File: src/rtl/move_receiver.sv
// Per-square move receiver: snapshots the 8 ray and 8 knight channels, scans them in order,
// emits one candidate move per legal arrival over valid/ready, and forwards sliding rays one hop.
module move_receiver #(
  parameter logic WHITE  = 1'b1,
  parameter int   FWD_EN = 1
) (
  input  logic        clk,
  input  logic        reset_n,
  input  logic        engine_color,
  input  logic [5:0]  my_piece,
  input  logic [5:0]  my_pos,
  input  logic        start,
  input  logic [10:0] U_in,
  input  logic [10:0] D_in,
  input  logic [10:0] L_in,
  input  logic [10:0] R_in,
  input  logic [10:0] UL_in,
  input  logic [10:0] UR_in,
  input  logic [10:0] DL_in,
  input  logic [10:0] DR_in,
  input  logic [7:0]  UUL_in,
  input  logic [7:0]  UUR_in,
  input  logic [7:0]  LLU_in,
  input  logic [7:0]  RRU_in,
  input  logic [7:0]  DDL_in,
  input  logic [7:0]  DDR_in,
  input  logic [7:0]  LLD_in,
  input  logic [7:0]  RRD_in,
  output logic [10:0] U_fwd,
  output logic [10:0] D_fwd,
  output logic [10:0] L_fwd,
  output logic [10:0] R_fwd,
  output logic [10:0] UL_fwd,
  output logic [10:0] UR_fwd,
  output logic [10:0] DL_fwd,
  output logic [10:0] DR_fwd,
  output logic        move_valid,
  input  logic        move_ready,
  output logic [5:0]  move_from,
  output logic [5:0]  move_to,
  output logic [5:0]  move_piece,
  output logic        move_capture,
  output logic        done
);

  localparam logic [3:0] T_PAWN   = 4'b0001;
  localparam logic [3:0] T_KING   = 4'b0010;
  localparam logic [3:0] T_BISHOP = 4'b0100;
  localparam logic [3:0] T_ROOK   = 4'b1000;
  localparam logic [3:0] T_QUEEN  = 4'b1100;

  typedef enum logic [1:0] {S_IDLE, S_SCAN, S_EMIT, S_DONE} state_t;

  state_t      state;
  logic [3:0]  idx;
  logic [10:0] ray_in   [8];
  logic [10:0] ray_fwd  [8];
  logic [7:0]  hop_in   [8];
  logic [10:0] snap_ray [8];
  logic [7:0]  snap_hop [8];
  logic [5:0]  snap_piece;
  logic [5:0]  snap_pos;

  logic        eval_legal;
  logic        eval_capture;
  logic [5:0]  eval_from;
  logic [5:0]  eval_piece;
  logic [10:0] eval_ray;
  logic [7:0]  eval_hop;
  logic        tgt_empty;
  logic        tgt_enemy;

  assign ray_in = '{U_in, D_in, L_in, R_in, UL_in, UR_in, DL_in, DR_in};
  assign hop_in = '{UUL_in, UUR_in, LLU_in, RRU_in, DDL_in, DDR_in, LLD_in, RRD_in};

  assign U_fwd  = ray_fwd[0];
  assign D_fwd  = ray_fwd[1];
  assign L_fwd  = ray_fwd[2];
  assign R_fwd  = ray_fwd[3];
  assign UL_fwd = ray_fwd[4];
  assign UR_fwd = ray_fwd[5];
  assign DL_fwd = ray_fwd[6];
  assign DR_fwd = ray_fwd[7];

  // Colours are compared by side, so the WHITE encoding remains the single source of truth.
  function automatic logic same_side(input logic a, input logic b);
    return (a == WHITE) == (b == WHITE);
  endfunction

  function automatic logic is_sliding(input logic [3:0] t);
    return (t == T_ROOK) || (t == T_QUEEN) || (t == T_BISHOP);
  endfunction

  always_ff @(posedge clk or negedge reset_n) begin
    if (!reset_n) begin
      for (int i = 0; i < 8; i++) ray_fwd[i] <= '0;
    end else begin
      for (int i = 0; i < 8; i++)
        ray_fwd[i] <= (FWD_EN != 0 && my_piece[4:0] == 5'd0 && is_sliding(ray_in[i][9:6]))
                      ? ray_in[i] : 11'd0;
    end
  end

  // NOTE: snapshot storage has no reset; it is only read after a start has loaded it.
  always_ff @(posedge clk) begin
    if (state == S_IDLE && start) begin
      snap_ray   <= ray_in;
      snap_hop   <= hop_in;
      snap_piece <= my_piece;
      snap_pos   <= my_pos;
    end
  end

  // NOTE: every output of this block gets a default first so no latch is inferred.
  always_comb begin
    eval_legal   = 1'b0;
    eval_capture = 1'b0;
    eval_from    = 6'd0;
    eval_piece   = 6'd0;
    eval_ray     = snap_ray[idx[2:0]];
    eval_hop     = snap_hop[idx[2:0]];
    tgt_empty    = (snap_piece[4:0] == 5'd0);
    tgt_enemy    = !tgt_empty && !same_side(snap_piece[5], engine_color);
    if (!idx[3]) begin
      eval_from  = eval_ray[5:0];
      eval_piece = {eval_ray[10:6], 1'b0};
      if (same_side(eval_ray[10], engine_color)) begin
        case (eval_ray[9:6])
          T_PAWN: begin
            // Diagonals capture only; straight pushes along U/D need an empty square.
            if (idx[2]) begin
              eval_legal   = tgt_enemy;
              eval_capture = 1'b1;
            end else if (idx[2:1] == 2'b00) begin
              eval_legal = tgt_empty;
            end
          end
          T_ROOK, T_QUEEN, T_BISHOP, T_KING: begin
            eval_legal   = tgt_empty || tgt_enemy;
            eval_capture = tgt_enemy;
          end
          default: ;
        endcase
      end
    end else begin
      eval_from  = eval_hop[5:0];
      eval_piece = {eval_hop[7], 4'b0000, 1'b1};
      if (eval_hop[6] && same_side(eval_hop[7], engine_color)) begin
        eval_legal   = tgt_empty || tgt_enemy;
        eval_capture = tgt_enemy;
      end
    end
  end

  always_ff @(posedge clk or negedge reset_n) begin
    if (!reset_n) begin
      state        <= S_IDLE;
      idx          <= 4'd0;
      move_valid   <= 1'b0;
      move_from    <= 6'd0;
      move_to      <= 6'd0;
      move_piece   <= 6'd0;
      move_capture <= 1'b0;
      done         <= 1'b0;
    end else begin
      done <= 1'b0;
      case (state)
        S_IDLE: begin
          if (start) begin
            idx   <= 4'd0;
            state <= S_SCAN;
          end
        end
        S_SCAN: begin
          if (eval_legal) begin
            move_valid   <= 1'b1;
            move_from    <= eval_from;
            move_to      <= snap_pos;
            move_piece   <= eval_piece;
            move_capture <= eval_capture;
            state        <= S_EMIT;
          end else if (idx == 4'd15) begin
            state <= S_DONE;
          end else begin
            idx <= idx + 4'd1;
          end
        end
        S_EMIT: begin
          if (move_ready) begin
            move_valid <= 1'b0;
            if (idx == 4'd15) begin
              state <= S_DONE;
            end else begin
              idx   <= idx + 4'd1;
              state <= S_SCAN;
            end
          end
        end
        S_DONE: begin
          done  <= 1'b1;
          state <= S_IDLE;
        end
        default: state <= S_IDLE;
      endcase
    end
  end

endmodule

File: config.mk
export PLATFORM = ihp-sg13g2
export DESIGN_NAME = move_receiver
export DESIGN_NICKNAME = d
export VERILOG_FILES = /design/src/rtl/move_receiver.sv
export SDC_FILE = /design/constraint.sdc
export NUM_CORES = 1
export LEC_CHECK = 0
export BUFFER_PORTS_ARGS = -buffer_cell sg13g2_buf_2
export CAP_MARGIN = 20
export CORE_UTILIZATION = 35
export CTS_CLUSTER_DIAMETER = 60
export DETAILED_ROUTE_END_ITERATION = 12
export PLACE_DENSITY = 0.61
export SKIP_CTS_REPAIR_TIMING = 1
export SLEW_MARGIN = 25
export SYNTH_ARGS = -nofsm -noshare
export SYNTH_HDL_FRONTEND = slang
export SYNTH_SLANG_ARGS = --single-unit
File: constraint.sdc
create_clock -name clk -period 3.1 [get_ports clk]
set_input_delay 0.155 -clock clk [delete_from_list [all_inputs] [get_ports clk]]
set_output_delay 0.155 -clock clk [all_outputs]
set_load 0.02 [all_outputs]
# --- Word level (Yosys, flattened, before mapping) ---
# Cells that the tools add are included.
classes:
  addsub: 1
  order_cmp: 1
  n_eq_ne: 41
  n_mux: 42
  bitwise: 1
  reduce_logical: 41
ops:
  columns: ["operator", "n"]
  rows:
  - ["11-bit 2-to-1 mux", 10]
  - ["4-bit == test, second input constant", 19]
  - ["4-bit by 3-bit == test with 1-bit output, second input constant", 9]
  - ["11-bit binary-select mux with 3-bit select", 1]
  - ["8-bit binary-select mux with 3-bit select", 1]
  - ["1-bit logical OR", 17]
  - ["4-bit 2-to-1 mux", 4]
  - ["8-bit 2-to-1 mux", 2]
  - ["1-bit 2-to-1 mux", 12]
  - ["6-bit 2-to-1 mux", 2]
  - ["4-bit one-hot mux with 3 select lines", 1]
  - ["1-bit logical AND", 11]
  - ["5-bit zero test", 2]
  - ["2-bit 2-to-1 mux", 5]
  - ["2-bit inequality test, second input constant", 4]
  - ["2-bit one-hot mux with 4 select lines", 1]
  - ["1-bit one-hot mux with 2 select lines", 3]
  - ["3-bit AND reduction", 2]
  - ["4-bit by 1-bit adder with 4-bit output, second input constant", 1]
  - ["2-bit == test, second input constant", 2]
  - ["4-bit by 1-bit == test with 1-bit output, second input constant", 1]
  - ["4-bit by 2-bit == test with 1-bit output, second input constant", 1]
  - ["4-bit >= comparator, second input constant", 1]
  - ["2-bit zero test", 2]
  - ["10 further kinds", 13]
word_totals:
  reg_bits: 279
  input_bits: 169
  word_cells: 161

# --- Logic depth before layout (Yosys ltp) ---
# Gate-level depths: netlist of run 1.
depth:
  depth_word: 11
  depth_mapped: 12
  ltp_nobuf: 7

# --- Worst setup path before layout of run 1 ---
# No wires, ideal clock.
synth_path:
  path_type: "reg2reg"
  start: "reg idx[1]"
  end: "reg move_capture"
  setup_time_ns: 0.122
  arrival_ns: 1.440
  required_ns: 2.978
  path_slack_ns: 1.538
  path_stages_with_launch: 12
  path_cell_list: "dfrbpq_1 -> buf_16 -> buf_16 -> mux2_2 -> a22oi_1 -> nand3_1 -> nand2_2 -> nand3_1 -> buf_4 -> a21oi_2 -> buf_8 -> mux2_1"
synth_between:
  elab_chain_cells: 10
  elab_cells_between_ends: 28
  classes_between: "eq/ne (7); mux (16); bitwise (1); reduce/logical (4)"
synth_rtl:
  columns: ["element", "line", "text"]
  rows:
  - ["start: declaration", "55", "logic [3:0] idx;"]
  - ["start signal: assignment", "185", "idx <= idx + 4'd1;"]
  - ["start signal: assignment", "194", "idx <= idx + 4'd1;"]
  - ["3-bit inverter with 4-bit output (not written as such)", "120, 121", null]
  - ["11-bit binary-select mux with 3-bit select", "120", "eval_ray = snap_ray[idx[2:0]];"]
  - ["11-bit 2-to-1 mux (not written as such) (2 in series)", "120", null]
  - ["4-bit == test, or another cell as far along", "128", "case (eval_ray[9:6])"]
  - ["4-bit OR reduction", "128", null]
  - ["1-bit one-hot mux with 2 select lines", "128", null]
  - ["1-bit 2-to-1 mux", "127", "if (same_side(eval_ray[10], engine_color)) begin"]
  - ["1-bit 2-to-1 mux", "124", "if (!idx[3]) begin"]
  - ["2-bit AND reduction (no line)", null, null]
  - ["end signal: assignment", "180", "move_capture <= eval_capture;"]
  - ["end: declaration", "42", "output logic move_capture,"]
# Several ways; a longest one is shown, not always the timed one. The select of a mux whose other input is x is not followed.
# A chain may end at the register's enable or synchronous reset.

# --- Final worst setup path of run 1 ---
layout_path:
  start: "reg idx[1]"
  end: "reg move_from[4]"
layout_between:
  elab_chain_cells: 10
  elab_cells_between_ends: 25
  classes_between: "eq/ne (7); mux (13); bitwise (1); reduce/logical (4)"
layout_rtl:
  columns: ["element", "line", "text"]
  rows:
  - ["3-bit inverter with 4-bit output (not written as such)", "120, 121", null]
  - ["11-bit binary-select mux with 3-bit select", "120", null]
  - ["11-bit 2-to-1 mux (not written as such) (2 in series)", "120", null]
  - ["4-bit == test, or another cell as far along", "128", null]
  - ["4-bit OR reduction", "128", null]
  - ["1-bit one-hot mux with 2 select lines", "128", null]
  - ["1-bit 2-to-1 mux", "127", null]
  - ["1-bit 2-to-1 mux", "124", null]
  - ["2-bit AND reduction (no line)", null, null]
  - ["end signal: assignment", "177", "move_from <= eval_from;"]
  - ["end: declaration", "39", "output logic [5:0] move_from,"]
# Several ways; a longest one is shown, not always the timed one. The select of a mux whose other input is x is not followed.

==> impl_results.md, run 1 <==
* Outcome: completed
* ANT cells at 0
* Seq/Total Area, Yosys at 62.0%
* Sequential Power Share at 51.4%
* # Taps at 0
* Die width at roughly 280 um
* ANT nets after route at 0
* Total of max-cap violations at 0
* Syn Inst Count at around 800
* IO Pins at roughly 280
* Syn-to-layout area delta at 33.1%
* Die Y at 279 um
* Via density at 5.43
* XOR/XNOR Fraction of Synth Area at less than 1%
* Crit path to: move_from[4]
* Commonest cells post-synth: dfrbpq_1, mux2_1, and2_1
* Slew Limit Fails at 0
* Unique cell type count in the Yosys netlist at 39
* Worst endpoint required time at about 3.3 ns
* Metal4 Usage GRT at 0%
* Worst-Margin Slew at ~0.52 ns
* Overall Global Routing Usage at under 10%
* Yosys top cell area share at 62.0%
* Synth area leader: dfrbpq_1
* Post-detailed-route DRC marker count at 0
* Count leader, synth: dfrbpq_1
* First-pass GRT wire length at 65000 um
* Clock sink count at approximately 260
* Fin util at 47.0%
* Number of global-route vias before repair at 7997
* Startpoint types: flop
* Pint at between 10 and 15 mW
* H-tree depth at 3
* Crit Path Max Fanout at 8
* Synthesized area at a little over 20000 um^2
* Max VDD drop at approximately 5.8 mV
* Routed len/inst at approximately 34 um
* Reg2Reg Setup Slack at around 0.73 ns
* Port-buffer cells at between 200 and 300
* Hold violation count in the final report at 0
* Share of layout cells above drive strength 1 at 25.4%
* Largest net degree at the start of global routing at 9
* Relative slew margins at about four fifths
* Global route hottest layer: Metal2
* Critical path class: flop to flop
* Routing usage on Metal3 at around an eighth
* Routed via count at 7478
* Comb pwr share at 22.9%
* Initial antenna violation count at 0
* Gr ovfl total at 0
* YS warnings at 1
* Iter 0 DRT Violations at 240
* Worst Reg-to-Reg Cells at 9
* Switching power at ~2.8 mW
* Endpoints failing setup at 0
* Worst path arrival time at between 2 and 3 ns
* F_max at approximately 420 MHz
* Sw Share at a little over a fifth
* RSZ-0062 raised after global routing: false
* Worst R2R Start: idx[1]
* Largest family of logic cells by synthesized area: multiplexers
* Final Cycle Share at 76.5%
* Area contributors post-synth: dfrbpq_1, mux2_1, mux4_1, and2_1, buf_1
* PwrDens at 477 nW/um^2
* GRT Metal2 Usage at 17.5%
* Clk pin slew, worst setup/hold paths at 0.03 ns
* Tmin final at 2.37 ns
* Leak Pwr at roughly 2200 nW
* Mapped Avg Cell Area at 26.1 um^2
* CTS Root Cell: buf_8
* Synth Flop Type: dfrbpq_1
* FF-to-FF End: move_from[4]
* Flop and latch count out of synthesis at roughly 260
* Post-DP HPWL at ~37000 um
* Worst hold path class: primary input to flop
* Routability-driven placement congestion ratio at approximately 0.55
* Final wirelength at between 40000 and 50000 um
* CP startpoint: idx[1]
* DIE AREA at roughly 78000 um^2
* Clk_skew at roughly 0.011 ns
* Mux contribution to synthesized area at between 20% and 30%
* Drt first pass iters at 4
* Max-fanout violation count at 0
* Part of the power in the clock network at approximately a quarter
* Row count at 64
* Core ar. at between 50000 and 60000 um^2
* Setup TNS at 0 ns
* Placed cell area at approximately 24000 um^2
* Setup ws final at about 0.73 ns
* CTS buffer count at 47
* Power Total at around 13 mW
* Worst slack, placed at 0.747 ns
* CTS tree: built
* Compound-Gate Fraction of Synth Area at under 10%
* Post-route cell area at between 20000 and 30000 um^2
* CP Capture Type: flop
* Layout net count at between 1500 and 2000
* Worst-Skew Late Latency at 0.31 ns
* Initial Util at between 30% and 40%
* Simple-gate share of the synthesized area at under 10%
* Longest Clk Path Bufs at 3
-- power by group through the flow --
stage	logic, mW	registers (mW)	clock network (mW)
finish	3.02	6.77	3.39
global route	3.27	6.89	3.56
CTS	2.99	6.80	3.43
detailed placement	2.97	6.84	0
global placement	2.94	6.85	0
floorplan	2.35	6.65	0
-- how the worst min path moves through the flow --
| stage | startpoint | end | slack [ns] | depth (start not counted) |
|---|---|---|---|---|
| after floorplan | DL_in[0] | DL_fwd[0] | 0.24 | 1 |
| after global placement | move_piece[0] | move_piece[0] | 0.29 | 2 |
| after detailed placement | move_piece[0] | move_piece[0] | 0.29 | 2 |
| after CTS | DL_in[10] | DL_fwd[10] | -0.03 | 2 |
| after global routing | LLD_in[5] | snap_hop[13] | 0.0008 | 2 |
| final | L_in[0] | L_fwd[0] | 0.02 | 2 |
-- cells by family after synthesis --
| group | Yosys count |
|---|---|
| compound gates | 48 |
| xor+xnor | 3 |
| buf+inv | 69 |
| flops | 263 |
| mux | 241 |
| other cells | 2 |
| simple gates | 169 |
-- flip-flops by register name (all words and copies together) (netlist names), 9 cells and up --
register,flops
snap_hop,64
UR_fwd,9
U_fwd,9
snap_ray,88
D_fwd,9
UL_fwd,9
DL_fwd,9
DR_fwd,9
L_fwd,9
R_fwd,9
-- worst max-delay path, cell delays in order (launching register included) --
cell and delay (ns):
dfrbpq_1 0.26, buf_1 0.31, mux2_2 0.25, a22oi_1 0.13, nand3_1 0.22, nand2_2 0.09
nand3_1 0.26, a21oi_2 0.25, buf_1 0.27, mux2_1 0.21
-- cell usage in the layout, fill, tap and decap left out, drive strengths merged, types with 16 or more instances in the layout --
master	synthesis	routed
nand2	19	19
buf	59	389
nor2	21	21
mux4	27	27
dlygate4sd3	0	66
tiehi	1	164
tielo	1	16
mux2	214	214
dfrbpq	263	263
and2	80	80
inv	10	19
-- metal layers --
layer	up-vias	routed length, um
Metal2	3371	23700
Metal1	4039	-
Metal5	-	0
Metal3	68	22400
Metal4	0	613
-- final cells by class --
cell class | count | area (um^2)
fill | 3302 | 31200
multi-input combinational | 461 | 7130
tie | 180 | 1310
timing repair buffer | 401 | 3990
clock inverter | 9 | 61.7
clock buffer | 54 | 2230
sequential | 263 | 12900
inverter | 10 | 58.1
-- through the flow --
stage,hold WS [ns],std cells
2_1_floorplan,0.242,973
3_3_place_gp,0.294,1249
3_5_place_dp,0.295,1249
4_1_cts,-0.0273,1312
5_1_grt,0.000841,1378
6_report,0.0246,1378
(Power assumes the default switching activity.)
==> inputs of run 2 (changes only) <==
==> constraint.sdc (replaced) <==
create_clock -name clk -period 2.2 [get_ports clk]
set_input_delay 0.11 -clock clk [delete_from_list [all_inputs] [get_ports clk]]
set_output_delay 0.11 -clock clk [all_outputs]
set_load 0.02 [all_outputs]
==> impl_results.md, run 2 (synthesized netlist as in run 1, its figures left out) <==
* Outcome: completed
* Most common cell after layout, fill and taps aside: buf_2
* Max reg flops at 88 (unchanged)
* Startpoint types: flop
* Sw Share at 21.3% (+0.060 points)
* Worst-Margin Slew at 0.462 ns (-0.0579 ns)
* Worst-Skew Late Latency at 0.31 ns (about the same)
* Endpoints failing setup at 0 (unchanged)
* # Taps at 0 (unchanged)
* Initial antenna violation count at 0 (unchanged)
* Finished Layout Cells at 1485 (+7.8%)
* Core ar. at 58900 um^2 (unchanged)
* Syn-to-layout area delta at 41.4%
* Final Cycle Share at 89.4% (+13 points)
* Initial Util at 35.3% (unchanged)
* Port-buffer cells at 261 (unchanged)
* Pint at 14.8 mW (+43%)
* Leak Pwr at 2100 nW (-2.8%)
* Top flop regs: snap_ray (88), snap_hop (64)
* Routability-driven placement congestion ratio at 0.552 (+0.33%)
* PwrDens at 640 nW/um^2 (+34%)
* Largest net degree at the start of global routing at 9 (unchanged)
* Row count at 64 (unchanged)
* Routed via count at 7852 (+5.0%)
* Global route hottest layer: Metal2
* Setup TNS at 0 ns (unchanged)
* Comb pwr share at 23.5% (+0.6 points)
* Max VDD drop at 5.70 mV (-2.3%)
* ANT nets after route at 0 (unchanged)
* Tmin final at 1.97 ns (-0.404 ns)
* Clk pin slew, worst setup/hold paths at 0.03 ns (about the same)
* Post-DP HPWL at 38300 um (+2.5%)
* Slew Limit Fails at 0 (unchanged)
* Worst hold path class: primary input to flop
* Clock sink count at 263 (unchanged)
* Overall Global Routing Usage at 7.68% (+0.053 points)
* Setup ws final at 0.234 ns (-0.496 ns)
* RSZ-0062 raised after global routing: false
* CP Capture Type: flop
* Critical Path Max Stage Delay at 0.28 ns (-0.03 ns)
* Number of global-route vias before repair at 8110 (+1.4%)
* Max-fanout violation count at 0 (unchanged)
* Fin util at 49.9% (+2.9 points)
* First-pass GRT wire length at 65400 um (+0.75%)
* CTS tree: built
* Clk_skew at 0.0149 ns (+0.00355 ns)
* Share of layout cells above drive strength 1 at 24.6% (-0.75 points)
* Hold violation count in the final report at 0 (unchanged)
* Worst slack, placed at 0.239 ns (-0.508 ns)
* Part of the power in the clock network at 25.6% (about the same)
* Routing usage on Metal3 at 13.6% (+0.25 points)
* Final wirelength at 48900 um (+4.5%)
* CTS Root Cell: buf_8
* Dpl cells at 1259 (+0.80%)
* Relative slew margins at 81.6% (+2.3 points)
* CP top delay family: multiplexers
* DIE AREA at 77700 um^2 (unchanged)
* Metal4 Usage GRT at 0% (unchanged)
* Slowest cell on the critical path: mux4_1
* Die Y at 279 um (unchanged)
* CTS buffer count at 48 (+2.1%)
* Sequential Power Share at 50.9% (-0.5 points)
* Largest Register: snap_ray
* Gr ovfl total at 0 (unchanged)
* Most frequent cells in the layout: buf_2, dfrbpq_1, mux2_1
* Worst-path cell chain: buf_2 -> mux4_1 -> mux2_2 -> nor2_2 -> xnor2_1 -> a21oi_2 -> a21oi_2 -> buf_2 -> mux2_1
* Total of max-cap violations at 0 (unchanged)
* F_max at 509 MHz (+21%)
* Iter 0 DRT Violations at 269 (+12%)
* Crit Path Max Fanout at 8 (unchanged)
* Drt first pass iters at 4 (unchanged)
* Die width at 279 um (unchanged)
* Worst path arrival time at 2.14 ns (-0.42 ns)
* WP buf/inv at 2 (unchanged)
* Switching power at 4.01 mW (+43%)
* Layout net count at 1639 (+6.9%)
* GRT Metal2 Usage at 17.4% (-0.072 points)
* Longest Clk Path Bufs at 3 (unchanged)
* Power Total at 18.8 mW (+43%)
* Worst endpoint required time at 2.38 ns (-0.91 ns)
* Via density at 5.29 (-2.6%)
* Critical path class: flop to flop
* IO Pins at 278 (unchanged)
* Post-detailed-route DRC marker count at 0 (unchanged)
* H-tree depth at 3 (unchanged)
* Routed len/inst at 32.9 um (-3.0%)
* ANT cells at 0 (unchanged)
[run 2: cell count changes in the layout (fill, tap and decap cells not counted), sizes merged]
cell	before	now
inv	19	20
buf	389	400
dlygate4sd3	66	161
[run 2: worst register-to-register path, stage delays in order, from the launching register on]
cell and delay, ns:
dfrbpq_1 0.19, buf_2 0.19, mux4_1 0.28, mux2_2 0.15
nor2_2 0.11, xnor2_1 0.17, a21oi_2 0.17, a21oi_2 0.20
buf_2 0.21, mux2_1 0.19
[run 2: metal layers]
metal   part of all wire (%)  routed length [um]
Metal5                     0                   0
Metal4                  0.56                 272
Metal3                    47               22800
Metal2                    53               25900
[run 2: final timing paths]
path	from	endpoint	slack [ns]	cells past startpoint
setup reg to reg	idx[1]	move_to[1]	0.23	9
max in group asynchronous	reset_n	D_fwd[9]	1.51	4
setup / recovery	idx[1]	move_to[1]	0.23	9
min in group asynchronous	reset_n	move_from[0]	0.11	1
hold reg to reg	move_piece[0]	move_piece[0]	0.30	2
hold / removal	D_in[7]	snap_ray[73]	0.03	2
[run 2: area by class of cell]
type	count	area [um^2]
Clock buffer	55	2260
Tie cell	180	1310
Fill cell	3146	29500
Multi-Input combinational cell	461	7130
Clock inverter	10	74.4
Inverter	10	58.1
Sequential cell	263	12900
Timing Repair Buffer	506	5670
[run 2: through the flow]
step | instance area [um^2] | hold WS [ns]
floorplan | 22100 | 0.197
global placement | 24400 | 0.272
detailed placement | 24400 | 0.271
CTS | 26700 | -0.0723
global route | 29400 | 0.00155
finish | 29400 | 0.0283
[run 2: power groups by stage]
| stage | clock, mW | combinational [mW] | sequential [mW] |
|---|---|---|---|
| after floorplan | 0 | 3.31 | 9.36 |
| after global placement | 0 | 4.20 | 9.67 |
| after detailed placement | 0 | 4.26 | 9.65 |
| after CTS | 4.87 | 4.29 | 9.61 |
| after global routing | 5.05 | 4.79 | 9.73 |
| final | 4.81 | 4.42 | 9.58 |
==> inputs of run 3 (changes only) <==
==> constraint.sdc (replaced) <==
create_clock -name clk -period 2.1 [get_ports clk]
set_input_delay 0.105 -clock clk [delete_from_list [all_inputs] [get_ports clk]]
set_output_delay 0.105 -clock clk [all_outputs]
set_load 0.02 [all_outputs]
==> impl_results.md, run 3 (synthesized netlist as in run 1, its figures left out) <==
* Worst endpoint required time at 2.29 ns (-0.09 ns)
* Slew Limit Fails at 0 (unchanged)
* Most frequent cells in the layout: buf_2, dfrbpq_1, mux2_1
* Iter 0 DRT Violations at 288 (+7.1%)
* Setup ws final at 0.147 ns (-0.0864 ns)
* Worst-Skew Late Latency at 0.31 ns (about the same)
* Final wirelength at 48500 um (-0.73%)
* Drt first pass iters at 4 (unchanged)
* # Taps at 0 (unchanged)
* Worst hold path class: primary input to flop
* DIE AREA at 77700 um^2 (unchanged)
* First-pass GRT wire length at 65300 um (-0.28%)
* Most common cell after layout, fill and taps aside: buf_2
* Total of max-cap violations at 0 (unchanged)
* Tmin final at 1.95 ns (-0.0136 ns)
* Final Cycle Share at 93.0% (+3.6 points)
* Hold violation count in the final report at 0 (unchanged)
* Setup TNS at 0 ns (unchanged)
* Max VDD drop at 9.40 mV (+65%)
* Post-DP HPWL at 37800 um (-1.3%)
* RSZ-0062 raised after global routing: false
* Syn-to-layout area delta at 41.1%
* Max reg flops at 88 (unchanged)
* CTS tree: built
* ANT cells at 0 (unchanged)
* Leak Pwr at 2110 nW (+0.39%)
* Routed via count at 7871 (+0.24%)
* Die width at 279 um (unchanged)
* Core ar. at 58900 um^2 (unchanged)
* H-tree depth at 3 (unchanged)
* Clock sink count at 263 (unchanged)
* CTS buffer count at 47 (-2.1%)
* ANT nets after route at 0 (unchanged)
* Clk_skew at 0.00570 ns (-0.00917 ns)
* Worst slack, placed at 0.157 ns (-0.0816 ns)
* Top flop regs: snap_ray (88), snap_hop (64)
* Crit Path Max Fanout at 8 (unchanged)
* Gr ovfl total at 0 (unchanged)
* Outcome: completed
* Routability-driven placement congestion ratio at 0.547 (-0.82%)
* Post-detailed-route DRC marker count at 0 (unchanged)
* Placed cell area at 24400 um^2 (about the same)
* Die Y at 279 um (unchanged)
* Routed len/inst at 32.7 um (-0.53%)
* Largest Register: snap_ray
* Relative slew margins at 81.5% (about the same)
* PwrDens at 669 nW/um^2 (+4.5%)
* Via density at 5.31 (+0.44%)
* Overall Global Routing Usage at 7.65% (-0.027 points)
* Port-buffer cells at 261 (unchanged)
* Worst path arrival time at 2.14 ns (about the same)
* Startpoint types: flop
* Worst-Margin Slew at 0.463 ns (+0.00104 ns)
* CP Capture Type: flop
* Endpoints failing setup at 0 (unchanged)
* Share of layout cells above drive strength 1 at 25.0% (+0.32 points)
* Longest Clk Path Bufs at 3 (unchanged)
* Post-route cell area at 29300 um^2 (-0.20%)
* F_max at 512 MHz (+0.70%)
* Largest net degree at the start of global routing at 9 (unchanged)
* IO Pins at 278 (unchanged)
* Number of global-route vias before repair at 8142 (+0.39%)
* Max-fanout violation count at 0 (unchanged)
* Clk pin slew, worst setup/hold paths at 0.03 ns (about the same)
* Initial Util at 35.3% (unchanged)
* Initial antenna violation count at 0 (unchanged)
* Row count at 64 (unchanged)
* Worst Reg-to-Reg Cells at 9 (unchanged)
* CTS Root Cell: buf_8
* Layout net count at 1638 (-0.061%)
* Worst Hold Path Cells at 2 (unchanged)
* Critical path class: flop to flop
[run 3: cell count changes in the layout (fill, tap and decap cells not counted)]
cell	before	now
inv_1	13	9
buf_1	67	64
buf_2	276	279
inv_2	4	7
buf_16	44	43
buf_4	0	1
buf_8	13	12
inv_4	3	2
[run 3: stage by stage]
stage,power [mW],hold slack [ns],instances,util (%)
after floorplan,13.3,0.192,973,-
after global placement,14.5,0.266,1259,41.5
after detailed placement,14.6,0.268,1259,41.5
after CTS,19.6,-0.0759,1321,45.3
after global routing,20.4,0.00437,1482,49.8
final,19.6,0.0272,1482,49.8
[run 3: path summary, 6_finish.rpt]
check | startpoint | end | slack, ns
min in group asynchronous | reset_n | DL_fwd[3] | 0.07
worst max-delay path | idx[1] | move_from[5] | 0.15
max in group asynchronous | reset_n | DL_fwd[10] | 1.39
worst min-delay path | UL_in[6] | snap_ray[39] | 0.03
worst min register to register | snap_pos[1] | move_to[1] | 0.31
worst max register to register | idx[1] | move_from[5] | 0.15
[run 3: final cells by class]
type,count,area [um^2]
inverters,10,58.1
tie cells,180,1310
clock buffers,54,2210
fillers,3134,29600
multi-input cells,461,7130
flip-flops and latches,263,12900
clock inverters,8,63.5
repair buffers,506,5660
[run 3: per-layer routing]
layer / GRT usage [%] / up-vias / routed length, um
Metal1: - / 4238 / -
Metal2: 17.2 / 3566 / 25200
Metal3: 13.6 / 67 / 22700
Metal4: 0.0555 / 0 / 552
Metal5: 0 / - / 0
[run 3: power by group]
part	switching, mW	internal [mW]
logic	1.86	2.78
registers	0.721	9.28
clock network	1.60	3.37
total	4.19	15.4
[run 3: worst max-delay path: stages, from the launching register on]
cell,delay (ns)
dfrbpq_1,0.21
buf_4,0.17
mux4_1,0.26
mux2_2,0.15
nor2_2,0.12
xnor2_1,0.17
a21oi_2,0.15
a21oi_2,0.20
buf_2,0.22
mux2_1,0.19
